The PDK used here is ASAP7 with modified .lib files: the timing, capacitance and power values were changed, while the .lef, .gds and wire RC files are unchanged. All results below are for the modified .lib, and differ from what the original PDK gives.

$ cat src/rtl/pc_sequencer.sv
// Program-counter sequencer: sequential, relative/absolute jump, conditional branch and call/return.
// Define PCSEQ_STACK_EN to build the return-address stack; without it calls are plain jumps and returns fall through.
module pc_sequencer #(
    parameter int unsigned     PC_W        = 8,
    parameter int unsigned     OFF_W       = 8,
    parameter int unsigned     STACK_DEPTH = 4,
    parameter logic [PC_W-1:0] RESET_PC    = '0,
    localparam int unsigned    SP_W        = $clog2(STACK_DEPTH + 1)
) (
    input  logic             clk,
    input  logic             reset,
    input  logic             stall,
    input  logic [2:0]       br_mode,
    input  logic             zero,
    input  logic [OFF_W-1:0] offset,
    input  logic [PC_W-1:0]  target,
    output logic [PC_W-1:0]  pc,
    output logic [PC_W-1:0]  pc_next,
    output logic             taken,
    output logic [SP_W-1:0]  sp,
    output logic             stack_ovf,
    output logic             stack_unf
);

    localparam logic [2:0] MODE_SEQ    = 3'd0;
    localparam logic [2:0] MODE_JREL   = 3'd1;
    localparam logic [2:0] MODE_BZ     = 3'd2;
    localparam logic [2:0] MODE_BNZ    = 3'd3;
    localparam logic [2:0] MODE_CALL   = 3'd4;
    localparam logic [2:0] MODE_RET    = 3'd5;
    localparam logic [2:0] MODE_JABS   = 3'd6;

    logic [PC_W-1:0] pc_q;
    logic [PC_W-1:0] offExt;
    logic [PC_W-1:0] pcInc;
    logic [PC_W-1:0] relTgt;

    // Offset is sign-extended when narrower than the PC, truncated when wider.
    generate
        if (OFF_W >= PC_W) begin : gOffTrunc
            assign offExt = offset[PC_W-1:0];
        end else begin : gOffSext
            assign offExt = {{(PC_W - OFF_W){offset[OFF_W-1]}}, offset};
        end
    endgenerate

    assign pcInc  = pc_q + PC_W'(1);
    assign relTgt = pc_q + offExt;
    assign pc     = pc_q;

`ifdef PCSEQ_STACK_EN
    localparam int unsigned     IDX_W    = (STACK_DEPTH > 1) ? $clog2(STACK_DEPTH) : 1;
    localparam logic [SP_W-1:0] DEPTH_SP = SP_W'(STACK_DEPTH);

    logic [PC_W-1:0]  stack_q [STACK_DEPTH];
    logic [SP_W-1:0]  sp_q;
    logic             ovf_q;
    logic             unf_q;
    logic [IDX_W-1:0] pushIdx;
    logic [IDX_W-1:0] topIdx;
    logic [PC_W-1:0]  stackTop;
    logic             doPush;
    logic             doPop;
    logic             ovfSet;
    logic             unfSet;

    assign pushIdx  = IDX_W'(sp_q);
    assign topIdx   = IDX_W'(sp_q - SP_W'(1));
    assign stackTop = stack_q[topIdx];

    always_comb begin
        pc_next = pcInc;
        taken   = 1'b0;
        doPush  = 1'b0;
        doPop   = 1'b0;
        ovfSet  = 1'b0;
        unfSet  = 1'b0;
        if (stall) begin
            pc_next = pc_q;
        end else begin
            case (br_mode)
                MODE_JREL: begin
                    pc_next = relTgt;
                    taken   = 1'b1;
                end
                MODE_BZ: begin
                    if (zero) begin
                        pc_next = relTgt;
                        taken   = 1'b1;
                    end
                end
                MODE_BNZ: begin
                    if (!zero) begin
                        pc_next = relTgt;
                        taken   = 1'b1;
                    end
                end
                MODE_CALL: begin
                    // A call on a full stack still jumps; only the push is lost.
                    pc_next = relTgt;
                    taken   = 1'b1;
                    if (sp_q < DEPTH_SP) begin
                        doPush = 1'b1;
                    end else begin
                        ovfSet = 1'b1;
                    end
                end
                MODE_RET: begin
                    if (sp_q != '0) begin
                        pc_next = stackTop;
                        taken   = 1'b1;
                        doPop   = 1'b1;
                    end else begin
                        unfSet = 1'b1;
                    end
                end
                MODE_JABS: begin
                    pc_next = target;
                    taken   = 1'b1;
                end
                default: begin
                    pc_next = pcInc;
                end
            endcase
        end
    end

    // Stack contents are intentionally left out of reset; only sp decides what is valid.
    always_ff @(posedge clk) begin
        if (!reset) begin
            pc_q  <= RESET_PC;
            sp_q  <= '0;
            ovf_q <= 1'b0;
            unf_q <= 1'b0;
        end else if (!stall) begin
            pc_q <= pc_next;
            if (doPush) begin
                stack_q[pushIdx] <= pcInc;
                sp_q             <= sp_q + SP_W'(1);
            end else if (doPop) begin
                sp_q <= sp_q - SP_W'(1);
            end
            if (ovfSet) begin
                ovf_q <= 1'b1;
            end
            if (unfSet) begin
                unf_q <= 1'b1;
            end
        end
    end

    assign sp        = sp_q;
    assign stack_ovf = ovf_q;
    assign stack_unf = unf_q;

`else
    // Without a stack, a call is a plain relative jump and a return is sequential.
    always_comb begin
        pc_next = pcInc;
        taken   = 1'b0;
        if (stall) begin
            pc_next = pc_q;
        end else begin
            case (br_mode)
                MODE_JREL, MODE_CALL: begin
                    pc_next = relTgt;
                    taken   = 1'b1;
                end
                MODE_BZ: begin
                    if (zero) begin
                        pc_next = relTgt;
                        taken   = 1'b1;
                    end
                end
                MODE_BNZ: begin
                    if (!zero) begin
                        pc_next = relTgt;
                        taken   = 1'b1;
                    end
                end
                MODE_JABS: begin
                    pc_next = target;
                    taken   = 1'b1;
                end
                MODE_SEQ, MODE_RET: begin
                    pc_next = pcInc;
                end
                default: begin
                    pc_next = pcInc;
                end
            endcase
        end
    end

    always_ff @(posedge clk) begin
        if (!reset) begin
            pc_q <= RESET_PC;
        end else if (!stall) begin
            pc_q <= pc_next;
        end
    end

    assign sp        = '0;
    assign stack_ovf = 1'b0;
    assign stack_unf = 1'b0;
`endif

endmodule
$ cat config.mk
export PLATFORM = asap7
export DESIGN_NAME = pc_sequencer
export DESIGN_NICKNAME = d
export VERILOG_FILES = /design/src/rtl/pc_sequencer.sv
export SDC_FILE = /design/constraint.sdc
export NUM_CORES = 1
export LEC_CHECK = 0
export ABC_AREA = 0
export BC_NLDM_LIB_FILES = /design/modified/asap7sc7p5t_AO_RVT_FF_nldm_211120.lib /design/modified/asap7sc7p5t_INVBUF_RVT_FF_nldm_220122.lib /design/modified/asap7sc7p5t_OA_RVT_FF_nldm_211120.lib /design/modified/asap7sc7p5t_SIMPLE_RVT_FF_nldm_211120.lib /design/modified/asap7sc7p5t_SEQ_RVT_FF_nldm_220123.lib
export BUFFER_PORTS_ARGS = -buffer_cell BUFx2_ASAP7_75t_R
export CAP_MARGIN = 5
export CELL_PAD_IN_SITES_DETAIL_PLACEMENT = 0
export CELL_PAD_IN_SITES_GLOBAL_PLACEMENT = 1
export CORE_UTILIZATION = 41
export CORNER = BC
export DETAILED_ROUTE_END_ITERATION = 10
export GPL_TIMING_DRIVEN = 0
export PLACE_DENSITY_LB_ADDON = 0.1
export SLEW_MARGIN = 40
export SYNTH_ARGS = -nofsm -noshare
export SYNTH_HDL_FRONTEND = slang
export SYNTH_SLANG_ARGS = --single-unit
$ cat constraint.sdc
# times in ps, capacitances in fF
create_clock -name clk -period 987 [get_ports clk]
set_clock_uncertainty 5 [all_clocks]
set_input_delay 197.4 -clock clk [delete_from_list [all_inputs] [get_ports clk]]
set_output_delay 197.4 -clock clk [all_outputs]
set_load 1 [all_outputs]
$ cat asap7_excerpts/config.mk
# From asap7/config.mk (excerpt)
# The design's config.mk overrides what is set with ?=.
export DONT_USE_CELLS          = *x1p*_ASAP7* *xp*_ASAP7*
export DONT_USE_CELLS          += SDF* ICG*
export IO_PLACER_H             ?= M4
export IO_PLACER_V             ?= M5
export PLACE_DENSITY ?= 0.60
export MIN_ROUTING_LAYER       ?= M2
export MIN_CLK_ROUTING_LAYER   ?= M4
export MAX_ROUTING_LAYER       ?= M7
$ cat asap7_excerpts/tech.lef
# From asap7/lef/asap7_tech_1x_201209.lef (excerpt)
LAYER M1
  TYPE ROUTING ;
  DIRECTION VERTICAL ;
  PITCH 0.036 ;
  WIDTH 0.018 ;
END M1
LAYER M2
  TYPE ROUTING ;
  DIRECTION HORIZONTAL ;
  WIDTH 0.018 ;
  PITCH 0.045 0.036 ;
END M2
LAYER M3
  TYPE ROUTING ;
  DIRECTION VERTICAL ;
  PITCH 0.036 ;
  WIDTH 0.018 ;
END M3
LAYER M4
  TYPE ROUTING ;
  DIRECTION HORIZONTAL ;
  PITCH 0.048 ;
  WIDTH 0.024 ;
END M4
LAYER M5
  TYPE ROUTING ;
  DIRECTION VERTICAL ;
  PITCH 0.048 ;
  WIDTH 0.024 ;
END M5
LAYER M6
  TYPE ROUTING ;
  DIRECTION HORIZONTAL ;
  PITCH 0.064 ;
  WIDTH 0.032 ;
END M6
LAYER M7
  TYPE ROUTING ;
  DIRECTION VERTICAL ;
  PITCH 0.064 ;
  WIDTH 0.032 ;
  TYPE ROUTING ;
  DIRECTION VERTICAL ;
END M7
# From asap7/lef/asap7sc7p5t_28_R_1x_220121a.lef (excerpt)
SITE asap7sc7p5t
  CLASS CORE ;
  SIZE 0.054 BY 0.270 ;
END asap7sc7p5t
$ cat asap7_excerpts/setRC.tcl
# From asap7/setRC.tcl (excerpt)
# Resistance in kohm and capacitance in fF, per um of wire. Final timing uses extracted values instead.
set_layer_rc -layer M2 -resistance 4.62311E-02 -capacitance 1.84542E-01
set_layer_rc -layer M3 -resistance 3.63251E-02 -capacitance 1.53955E-01
set_layer_rc -layer M4 -resistance 2.03083E-02 -capacitance 1.89434E-01
set_layer_rc -layer M5 -resistance 1.93005E-02 -capacitance 1.71593E-01
set_layer_rc -layer M6 -resistance 1.18619E-02 -capacitance 1.76146E-01
set_layer_rc -layer M7 -resistance 1.25311E-02 -capacitance 1.47030E-01
set_wire_rc -signal -resistance 3.23151E-02 -capacitance 1.73323E-01
set_wire_rc -clock -resistance 5.13971E-02 -capacitance 1.44549E-01
$ cat asap7_excerpts/modified/cells.lib
/* modified .lib (not the original values) */
/* An excerpt, not the whole library; the values are the modified ones that the flow read. It holds,
   for a selection of cell families, the type with the most instances after synthesis. Some cells of
   the worst setup path after layout are included. Delay tables are given for some arcs of that
   path, cut to the rows and columns near its slews and loads. Where several tables fit an arc's
   edges, the slowest sets its delay; tables that set no delay on this path are left out. Further
   tables are examples, with their first few index points only. All files have the units and
   conditions of the first. Other cells, attributes and tables are omitted. */
/* /design/modified/asap7sc7p5t_AO_RVT_FF_nldm_211120.lib (modified) */
library (asap7sc7p5t_AO_RVT_FF_nldm_211120) {
  delay_model : table_lookup;
  capacitive_load_unit (1,ff);
  leakage_power_unit : "1pW";
  time_unit : "1ps";
  voltage_unit : "1V";
  nom_voltage : 0.77;
  lu_table_template (delay_template_7x7_x1) {
    variable_1 : input_net_transition;
    variable_2 : total_output_net_capacitance;
  }
  cell (AO21x1_ASAP7_75t_R) {
    area : 0.08748;
    leakage_power () {
      value : 66.4322;
    }
    pin (Y) {
      direction : output;
      function : "(A1 * A2) + (B)";
    }
    pin (A1) {
      direction : input;
      capacitance : 0.669609;
    }
    pin (A2) {
      direction : input;
      capacitance : 0.684907;
    }
    pin (B) {
      direction : input;
      capacitance : 0.68522;
    }
  }
  cell (AOI21x1_ASAP7_75t_R) {
    area : 0.11664;
    pin (Y) {
      direction : output;
      function : "(!A1 * !B) + (!A2 * !B)";
      timing () {
        related_pin : "B";
        timing_sense : negative_unate;
        timing_type : combinational;
        when : "(A1 * !A2)";
        cell_rise (delay_template_7x7_x1) {
          index_1 ("20, 40");
          index_2 ("0.72, 1.44");
          values ( \
            "14.992, 18.1497", \
            "19.1949, 23.3454" \
          );
        }
      }
    }
    pin (A1) {
      direction : input;
      capacitance : 1.33897;
    }
    pin (A2) {
      direction : input;
      capacitance : 1.17695;
    }
    pin (B) {
      direction : input;
      capacitance : 1.34095;
    }
  }
}
/* /design/modified/asap7sc7p5t_INVBUF_RVT_FF_nldm_220122.lib (modified) */
library (asap7sc7p5t_INVBUF_RVT_FF_nldm_211120) {
  lu_table_template (delay_template_7x7_x1) {
    variable_1 : input_net_transition;
    variable_2 : total_output_net_capacitance;
  }
  cell (BUFx2_ASAP7_75t_R) {
    area : 0.0729;
    leakage_power () {
      value : 93.9369;
    }
    pin (Y) {
      direction : output;
      function : "A";
      timing () {
        related_pin : "A";
        timing_sense : positive_unate;
        timing_type : combinational;
        cell_rise (delay_template_7x7_x1) {
          index_1 ("10, 20, 40");
          index_2 ("1.44, 2.88");
          values ( \
            "25.1562, 29.1933", \
            "29.9385, 33.9504", \
            "36.431, 40.572" \
          );
        }
      }
    }
    pin (A) {
      direction : input;
      capacitance : 0.69245;
    }
  }
  cell (INVx1_ASAP7_75t_R) {
    area : 0.04374;
    leakage_power () {
      value : 51.5336;
    }
    pin (Y) {
      direction : output;
      function : "!A";
      timing () {
        related_pin : "A";
        timing_sense : negative_unate;
        timing_type : combinational;
        cell_fall (delay_template_7x7_x1) {
          index_1 ("80, 160, 320");
          index_2 ("1.44, 2.88, 5.76");
          values ( \
            "27.101, 39.3944, 58.4281", \
            "33.792, 50.2872, 75.1837", \
            "40.5977, 62.7289, 96.7324" \
          );
        }
      }
    }
    pin (A) {
      direction : input;
      capacitance : 0.615344;
    }
  }
}
/* /design/modified/asap7sc7p5t_OA_RVT_FF_nldm_211120.lib (modified) */
library (asap7sc7p5t_OA_RVT_FF_nldm_211120) {
  lu_table_template (delay_template_7x7_x1) {
    variable_1 : input_net_transition;
    variable_2 : total_output_net_capacitance;
  }
  power_lut_template (power_template_7x7_x1) {
    variable_1 : input_transition_time;
    variable_2 : total_output_net_capacitance;
  }
  cell (OA211x2_ASAP7_75t_R) {
    area : 0.11664;
    leakage_power () {
      value : 114.265;
    }
    pin (Y) {
      direction : output;
      function : "(A1 * B * C) + (A2 * B * C)";
      timing () {
        related_pin : "A1";
        timing_sense : positive_unate;
        timing_type : combinational;
        cell_rise (delay_template_7x7_x1) {
          index_1 ("5, 10, 20");
          index_2 ("1.44, 2.88, 5.76");
          values ( \
            "23.4244, 26.9146, 32.6792", \
            "25.1422, 28.5167, 34.3089", \
            "28.4496, 31.906, 37.6765" \
          );
        }
      }
      internal_power () {
        related_pin : "C";
        when : "(!A1 * A2 * B)";
        rise_power (power_template_7x7_x1) {
          index_1 ("5, 10");
          index_2 ("1.44, 2.88");
          values ( \
            "0.333782, 0.342508", \
            "0.330687, 0.339117" \
          );
        }
      }
    }
    pin (A1) {
      direction : input;
      capacitance : 0.665634;
    }
    pin (A2) {
      direction : input;
      capacitance : 0.701615;
    }
    pin (B) {
      direction : input;
      capacitance : 0.537531;
    }
    pin (C) {
      direction : input;
      capacitance : 0.550131;
    }
  }
}
/* /design/modified/asap7sc7p5t_SIMPLE_RVT_FF_nldm_211120.lib (modified) */
library (asap7sc7p5t_SIMPLE_RVT_FF_nldm_250407) {
  lu_table_template (delay_template_7x7) {
    variable_1 : input_net_transition;
    variable_2 : total_output_net_capacitance;
  }
  power_lut_template (power_template_7x7) {
    variable_1 : input_transition_time;
    variable_2 : total_output_net_capacitance;
  }
  cell (AND2x2_ASAP7_75t_R) {
    area : 0.08748;
    cell_leakage_power : 84.9922;
    leakage_power () {
      value : 84.9922;
    }
    pin (Y) {
      direction : output;
      function : "(A * B)";
      timing () {
        related_pin : "B";
        timing_sense : positive_unate;
        timing_type : combinational;
        cell_fall (delay_template_7x7) {
          index_1 ("5, 10, 20");
          index_2 ("1.44, 2.88");
          values ( \
            "18.2475, 21.1861", \
            "20.3987, 23.3375", \
            "24.5882, 27.507" \
          );
        }
      }
    }
    pin (A) {
      direction : input;
      capacitance : 0.588148;
    }
    pin (B) {
      direction : input;
      capacitance : 0.600091;
    }
  }
  cell (MAJx2_ASAP7_75t_R) {
    area : 0.13122;
    cell_leakage_power : 112.526;
    leakage_power () {
      value : 112.526;
    }
    pin (Y) {
      direction : output;
      function : "(A * B) + (A * C) + (B * C)";
      timing () {
        related_pin : "C";
        timing_sense : positive_unate;
        timing_type : combinational;
        when : "(!A * B)";
        cell_fall (delay_template_7x7) {
          index_1 ("10, 20");
          index_2 ("2.88, 5.76, 11.52");
          values ( \
            "44.1797, 52.1213, 65.982", \
            "48.7856, 56.7316, 70.5983" \
          );
        }
      }
    }
    pin (A) {
      direction : input;
      capacitance : 0.864717;
    }
    pin (B) {
      direction : input;
      capacitance : 1.63842;
    }
    pin (C) {
      direction : input;
      capacitance : 1.41095;
    }
  }
  cell (NAND2x1_ASAP7_75t_R) {
    area : 0.08748;
    cell_leakage_power : 124.869;
    leakage_power () {
      value : 124.869;
    }
    pin (Y) {
      direction : output;
      function : "(!A) + (!B)";
      timing () {
        related_pin : "A";
        timing_sense : negative_unate;
        timing_type : combinational;
        cell_rise (delay_template_7x7) {
          index_1 ("5, 10, 20");
          index_2 ("0.72, 1.44");
          values ( \
            "14.114, 17.7581", \
            "17.097, 20.7629", \
            "22.3756, 26.7374" \
          );
        }
      }
    }
    pin (A) {
      direction : input;
      capacitance : 1.02503;
    }
    pin (B) {
      direction : input;
      capacitance : 1.02652;
    }
  }
  cell (NOR2x1_ASAP7_75t_R) {
    area : 0.08748;
    cell_leakage_power : 51.3776;
    leakage_power () {
      value : 51.3776;
    }
    pin (Y) {
      direction : output;
      function : "(!A * !B)";
      timing () {
        related_pin : "A";
        timing_sense : negative_unate;
        timing_type : combinational;
        cell_rise (delay_template_7x7) {
          index_1 ("5, 10");
          index_2 ("0.72, 1.44, 2.88");
          values ( \
            "13.2483, 16.9369, 24.1512", \
            "15.628, 19.4343, 26.6848" \
          );
        }
      }
    }
    pin (A) {
      direction : input;
      capacitance : 1.32912;
    }
    pin (B) {
      direction : input;
      capacitance : 1.34711;
    }
  }
  cell (OR2x2_ASAP7_75t_R) {
    area : 0.08748;
    cell_leakage_power : 115.343;
    leakage_power () {
      value : 115.343;
    }
    pin (Y) {
      direction : output;
      function : "(A) + (B)";
      timing () {
        related_pin : "A";
        timing_sense : positive_unate;
        timing_type : combinational;
        cell_rise (delay_template_7x7) {
          index_1 ("5, 10, 20");
          index_2 ("1.44, 2.88, 5.76");
          values ( \
            "20.8542, 24.2929, 30.355", \
            "23.1328, 26.5627, 32.636", \
            "27.4274, 30.8571, 36.9143" \
          );
        }
      }
    }
    pin (A) {
      direction : input;
      capacitance : 0.499484;
    }
    pin (B) {
      direction : input;
      capacitance : 0.497677;
    }
  }
  cell (TIELOx1_ASAP7_75t_R) {
    area : 0.04374;
    cell_leakage_power : 2.04931;
    leakage_power () {
      value : 2.04931;
    }
    pin (L) {
      direction : output;
      function : "0";
    }
  }
  cell (XNOR2x2_ASAP7_75t_R) {
    area : 0.16038;
    cell_leakage_power : 265.508;
    leakage_power () {
      value : 265.508;
    }
    pin (Y) {
      direction : output;
      function : "(A * B) + (!A * !B)";
      internal_power () {
        related_pin : "B";
        rise_power (power_template_7x7) {
          index_1 ("5, 10");
          index_2 ("1.44, 2.88");
          values ( \
            "1.24282, 1.26244", \
            "1.23095, 1.24939" \
          );
        }
      }
    }
    pin (A) {
      direction : input;
      capacitance : 1.16882;
    }
    pin (B) {
      direction : input;
      capacitance : 1.09549;
    }
  }
  cell (XOR2x2_ASAP7_75t_R) {
    area : 0.16038;
    pin (Y) {
      direction : output;
      function : "(A * !B) + (!A * B)";
      timing () {
        related_pin : "A";
        timing_sense : non_unate;
        timing_type : combinational;
        cell_rise (delay_template_7x7) {
          index_1 ("20, 40");
          index_2 ("1.44, 2.88");
          values ( \
            "54.0072, 59.1683", \
            "61.5217, 66.642" \
          );
        }
      }
    }
    pin (A) {
      direction : input;
      capacitance : 1.07549;
    }
    pin (B) {
      direction : input;
      capacitance : 1.16828;
    }
  }
}
/* /design/modified/asap7sc7p5t_SEQ_RVT_FF_nldm_220123.lib (modified) */
library (asap7sc7p5t_SEQ_RVT_FF_nldm_220123) {
  lu_table_template (delay_template_7x7) {
    variable_1 : input_net_transition;
    variable_2 : total_output_net_capacitance;
  }
  power_lut_template (passive_power_template_7x1) {
    variable_1 : input_transition_time;
  }
  cell (DFFHQNx1_ASAP7_75t_R) {
    area : 0.2916;
    leakage_power () {
      value : 156.726;
    }
    pin (QN) {
      direction : output;
      function : "IQN";
      timing () {
        related_pin : "CLK";
        timing_sense : non_unate;
        timing_type : rising_edge;
        cell_rise (delay_template_7x7) {
          index_1 ("5, 10, 20");
          index_2 ("0.72, 1.44, 2.88");
          values ( \
            "59.0711, 64.9008, 74.4326", \
            "61.8237, 67.5838, 77.1264", \
            "66.3105, 72.1437, 81.6737" \
          );
        }
      }
    }
    pin (CLK) {
      direction : input;
      capacitance : 0.678613;
      internal_power () {
        when : "(!D * !QN)";
        fall_power (passive_power_template_7x1) {
          index_1 ("5, 10, 20");
          values ( \
            "0.751836, 0.745767, 0.740366" \
          );
        }
      }
    }
    pin (D) {
      direction : input;
      capacitance : 0.807755;
    }
    ff (IQN,IQNN) {
      clocked_on : "CLK";
      next_state : "!D";
    }
  }
}
Results with the modified .lib:
# [Use of the excerpt's cells after synthesis]
[synth_cell_usage] lib_cell="INVx1" count=12 area_um2=0.525
[synth_cell_usage] lib_cell="XNOR2x2" count=11 area_um2=1.764
[synth_cell_usage] lib_cell="AND2x2" count=10 area_um2=0.875
[synth_cell_usage] lib_cell="AO21x1" count=9 area_um2=0.787
[synth_cell_usage] lib_cell="DFFHQNx1" count=8 area_um2=2.333
[synth_cell_usage] lib_cell="OA211x2" count=8 area_um2=0.933
[synth_cell_usage] lib_cell="BUFx2" count=7 area_um2=0.510
[synth_cell_usage] lib_cell="NAND2x1" count=5 area_um2=0.437
[synth_cell_usage] lib_cell="OR2x2" count=5 area_um2=0.437
[synth_cell_usage] lib_cell="MAJx2" count=4 area_um2=0.525
[synth_cell_usage] lib_cell="AOI21x1" count=4 area_um2=0.467
[synth_cell_usage] lib_cell="NOR2x1" count=4 area_um2=0.350
[synth_cell_usage] lib_cell="XOR2x2" count=2 area_um2=0.321
[synth_cell_usage] lib_cell="TIELOx1" count=1 area_um2=0.044
[synth_cell_usage] lib_cell="types not in the excerpt (19)" count=52 area_um2=6.153
[synth_cell_usage] lib_cell="total" count=142 area_um2=16.461

# [Slew, load and delay along the final worst setup path]
# With extracted wires. A load is pins plus wire; the timer also models wire resistance, so a delay can differ from the table's value at that load.
[layout_path_start] kind="input -> output" port_arrival_ps=197.4
[layout_path_arcs] lib_cell="BUFx2" pins="A->Y" edge_in_out="fall->fall" input_wire_delay_ps=0.0 in_slew_ps=0.1 load_cap_fF=2.67 cell_delay_ps=23.8 out_arrival_ps=221.3
[layout_path_arcs] lib_cell="AND2x2" pins="B->Y" edge_in_out="fall->fall" input_wire_delay_ps=0.2 in_slew_ps=17.7 load_cap_fF=2.20 cell_delay_ps=25.1 out_arrival_ps=246.6
[layout_path_arcs] lib_cell="FAx1" pins="CI->CON" edge_in_out="fall->rise" input_wire_delay_ps=0.1 in_slew_ps=13.6 load_cap_fF=1.97 cell_delay_ps=42.9 out_arrival_ps=289.6
[layout_path_arcs] lib_cell="INVx1" pins="A->Y" edge_in_out="rise->fall" input_wire_delay_ps=0.1 in_slew_ps=92.3 load_cap_fF=1.67 cell_delay_ps=30.2 out_arrival_ps=319.9
[layout_path_arcs] lib_cell="MAJx2" pins="B->Y" edge_in_out="fall->fall" input_wire_delay_ps=0.1 in_slew_ps=41.6 load_cap_fF=1.59 cell_delay_ps=58.1 out_arrival_ps=378.1
[layout_path_arcs] lib_cell="MAJx2" pins="C->Y" edge_in_out="fall->fall" input_wire_delay_ps=0.1 in_slew_ps=19.6 load_cap_fF=2.88 cell_delay_ps=48.5 out_arrival_ps=426.7
[layout_path_arcs] lib_cell="XOR2x2" pins="A->Y" edge_in_out="fall->rise" input_wire_delay_ps=0.2 in_slew_ps=25.5 load_cap_fF=1.25 cell_delay_ps=55.3 out_arrival_ps=482.3
[layout_path_arcs] lib_cell="AOI21x1" pins="A2->Y" edge_in_out="rise->fall" input_wire_delay_ps=0.1 in_slew_ps=18.5 load_cap_fF=2.58 cell_delay_ps=16.1 out_arrival_ps=498.5
[layout_path_arcs] lib_cell="AOI21x1" pins="B->Y" edge_in_out="fall->rise" input_wire_delay_ps=0.1 in_slew_ps=36.6 load_cap_fF=1.00 cell_delay_ps=20.0 out_arrival_ps=518.6
[layout_path_arcs] lib_cell="BUFx2" pins="A->Y" edge_in_out="rise->rise" input_wire_delay_ps=0.1 in_slew_ps=26.1 load_cap_fF=1.17 cell_delay_ps=31.1 out_arrival_ps=549.9
[layout_path_end] t_arrival_ps=550.0 required_ps=784.6 setup_slack_ps=234.6

Results with the modified .lib:
==> results.md <==
Routing:
- The remaining antenna violation count after routing is 0.
- The sum of routed wire length over all layers is 375 µm.
- Across all layers, the routed design uses 1492 vias.
- The number of search-and-repair iterations in the first detailed-routing pass is 2.
- After detailed routing, the average wire length per cell comes to 1.61 µm.
- The number of vias per cell after detailed routing is 6.40.
- For this run, design rule violations remaining after detail routing come to 0.
- The DRC marker count from the first detailed-route iteration is 29.

Floorplan:
- After floorplanning, the core was sized to cover 38.9 µm².
- Once the floorplan was initialized, standard cells occupied 42.3% of the core.
- For this design the top-level I/O count stands at 45.
- The die is 8.34 µm tall.
- The die covers 69.5 µm².
- The placement row count is 23.
- The die is 8.34 µm wide.

Worst hold path:
- The worst min-delay path category is reg2reg.

Clocking:
- The later pin in the worst-skew pair is clocked with a latency of 54 ps.
- The clock tree from TritonCTS is built.
- The number of resized instances in the post-cts repair step is 0.
- The clock sink count is 8.
- The total setup buffers inserted after CTS is 0.
- The tree is rooted in a BUFx2_ASAP7_75t_R.
- In this run the deepest clock path goes through 2 buffers.
- The H-tree level count is 1.
- The post-CTS clock slew at the launch and capture registers of the worst setup and hold paths is 23 ps.
- The number of buffers created by CTS is 3.
- The quantity of hold-fixing buffers added after cts is 0.

Global route:
- The aggregate global-route resource usage is 6.90%.
- The maximum number of pins on one net before global-route repair is 11.
- The wire length of the first global-routing pass is 597 µm.
- The number of global-route vias before repair was 1420.
- After global routing the overflow that remains totals 0.

Power and ir drop:
- The power dissipated by switching net loads is 0.0000226 W.
- In this run the static leakage power is 15.1 nW.
- The relative contribution of combinational cells to total power is 58.5%.
- The internal portion of the total power is 0.0000403 W.
- In this run switching power makes up 35.9% of total power.
- The power density relative to cell area is 3000 nW/µm².
- The maximum resistive drop on vdd is 0.000731 V.
- The fraction of power consumed by sequential logic is 24.7%.
- The clock share of power is 16.9%.

Setup path:
- Of all nets on the critical path, the largest fanout is 4.
- The critical path goes through BUFx2 > AND2x2 > FAx1 > INVx1 > MAJx2 > MAJx2 > XOR2x2 > AOI21x1 > AOI21x1 > BUFx2.
- The biggest cell delay along the critical path is 58 ps.
- The slowest stage of the critical path is the MAJx2_ASAP7_75t_R cell.
- Data arrives at the worst endpoint at 550 ps.
- The critical path in this run is classified as in2out.
- The critical path endpoint category is an output pin.
- The critical path data required time is 785 ps.
- STA classifies the critical path startpoint as an input port.

STA:
- Counting I/O delays and the setup requirement, the final critical path takes 752 ps.
- Setup violations remaining at the end of the flow were counted as 0.
- Measured against its own limit, the worst slew margin works out to 71.2%.
- The highest achievable clock rate is 1330 MHz.
- The aggregate negative setup slack is 0 ps.
- The worst path uses 76.2% of the clock period.
- The transition time of the tightest slew-check pin is 92.3 ps.
- The final max-slew violation count is 0.
- The final number of hold-violating endpoints is 0.
- Setup repair after global routing left no endpoint under its margin.

Place:
- The total placed instance area is 20.7 µm².
- Detailed placement ended at an HPWL of 317 µm.
- The placer congestion estimate is 0.507.
- The port buffer count is 38.

Yosys:
- After synthesis, the netlist uses 33 different library cells.
- Sequential cells were found to cover 14.2% of the synthesized design area.
- Of all cell types, the one taking the most synthesized area is DFFHQNx1_ASAP7_75t_R.
- Synthesis handed over a netlist of 142 instances.
- The portion of synthesized cell area occupied by the leading cell type is 14.2%.
- Dividing the synthesized area by the synthesized cell count gives 0.116 µm².
- The number of warning messages in the yosys log is 1.
- The area of the mapped netlist is 16.5 µm².
- After synthesis, the cell types taking the most area are DFFHQNx1_ASAP7_75t_R, XNOR2x2_ASAP7_75t_R, OA211x2_ASAP7_75t_R.
- The flip-flop and latch count after synthesis is 8.

Finish:
- The area growth from synthesis to layout is 27.4%.
- The core utilization of the finished layout is 53.9%.
- In the final layout, the share of cells above drive strength 1 is 54.5%.
- The number of antenna diodes in the final layout is 0.
- The register with the most flip-flops in the layout has 8 of them.
- For this run, the post-layout net count is 213.
- The cell area after layout is 21.0 µm².

Flow run:
- Across the run, the number of max-cap violations was 0.

Outcome:
- The flow ran to the end, and the final reports show no timing, DRC or antenna violations.
==> cell usage in the layout (no fill, tap or decap), types with 6 or more instances in the layout <==
| cell type | n |
|---|---|
| AO21x1_ASAP7_75t_R | 9 |
| INVx1_ASAP7_75t_R | 12 |
| AO221x1_ASAP7_75t_R | 6 |
| DFFHQNx1_ASAP7_75t_R | 8 |
| XNOR2x2_ASAP7_75t_R | 11 |
| BUFx2_ASAP7_75t_R | 48 |
| OA211x2_ASAP7_75t_R | 8 |
| AND2x2_ASAP7_75t_R | 10 |
| OA21x2_ASAP7_75t_R | 6 |
==> cells in the mapped netlist <==
library cell and instances:
AND2x2_ASAP7_75t_R 10, AND3x1_ASAP7_75t_R 5, AND4x1_ASAP7_75t_R 1, AND5x1_ASAP7_75t_R 1
AO21x1_ASAP7_75t_R 9, AO221x1_ASAP7_75t_R 6, AO222x2_ASAP7_75t_R 1, AO22x1_ASAP7_75t_R 3
AO32x1_ASAP7_75t_R 3, AOI211x1_ASAP7_75t_R 4, AOI21x1_ASAP7_75t_R 4, BUFx2_ASAP7_75t_R 7
BUFx3_ASAP7_75t_R 4, DFFHQNx1_ASAP7_75t_R 8, FAx1_ASAP7_75t_R 1, INVx1_ASAP7_75t_R 12
INVx2_ASAP7_75t_R 3, MAJx2_ASAP7_75t_R 4, NAND2x1_ASAP7_75t_R 5, NAND3x1_ASAP7_75t_R 1
NOR2x1_ASAP7_75t_R 4, NOR3x1_ASAP7_75t_R 2, OA211x2_ASAP7_75t_R 8, OA21x2_ASAP7_75t_R 6
OAI21x1_ASAP7_75t_R 3, OR2x2_ASAP7_75t_R 5, OR3x1_ASAP7_75t_R 5, OR4x1_ASAP7_75t_R 1
OR5x1_ASAP7_75t_R 1, TIELOx1_ASAP7_75t_R 1, XNOR2x1_ASAP7_75t_R 1, XNOR2x2_ASAP7_75t_R 11
XOR2x2_ASAP7_75t_R 2
==> cell type report <==
class                           instances  area (µm²)
Fill cell                             230        17.9
Multi-Input combinational cell        107        12.5
Timing Repair Buffer                   38        2.77
Sequential cell                         8        2.33
Tap cell                               46        1.34
Buffer                                 11       0.860
Inverter                               15       0.700
Clock buffer                            3       0.219
Tie cell                                5       0.219
==> critical path: cells and delay by family <==
family	cells	cell delay, ps
AOI/OAI and AO/OA	2	36
xor gates and xnor gates	1	55
adders and majority gates	3	149
buffers and inverters	3	85
and+or+nand+nor	1	25
==> final timing paths <==
kind,start,to,slack (ps),cells after the start
worst min-delay path,pc[4],pc[4],95,1
worst max register to register,pc[1],pc[4],524,8
worst max-delay path,offset[0],pc_next[4],235,10
worst min register to register,pc[4],pc[4],95,1
==> through the flow <==
step / hold slack (ps) / power [W] / cells / setup slack [ps]
after global placement: 93.4 / 0.0000526 / 230 / 234
after detailed placement: 94.4 / 0.0000529 / 230 / 233
after CTS: 95.8 / 0.0000632 / 233 / 232
final: 95.0 / 0.0000629 / 233 / 235
after global routing: 101 / 0.0000653 / 233 / 222
after floorplan: 88.6 / 0.0000430 / 146 / 306
==> cells by family after synthesis <==
logic type,count (synthesis),share of synthesized area (%)
XOR/XNOR,14,13.7
other,1,0.266
AND/OR/NAND/NOR,41,23.6
AO/OA/AOI/OAI,47,34.3
adder cells (fa/ha/maj),5,4.43
buffers and inverters,26,9.48
flip-flops,8,14.2
==> power groups by stage <==
stage	clock, W	sequential [W]	combinational (W)
2_1_floorplan	0	0.0000158	0.0000271
3_3_place_gp	0	0.0000160	0.0000366
3_5_place_dp	0	0.0000160	0.0000369
4_1_cts	0.0000107	0.0000155	0.0000369
5_1_grt	0.0000113	0.0000156	0.0000384
6_report	0.0000106	0.0000155	0.0000368
==> layer usage <==
metal / global-route usage [%] / up-vias / routed length, µm
M2: 14.4 / 781 / 141
M5: 3.68 / 0 / 28
M1: - / 590 / -
M6: 0 / 0 / 0
M3: 13.4 / 93 / 168
M4: 2.24 / 28 / 36
M7: 0 / - / 0
Note: power is estimated with default switching activity, not from simulation.
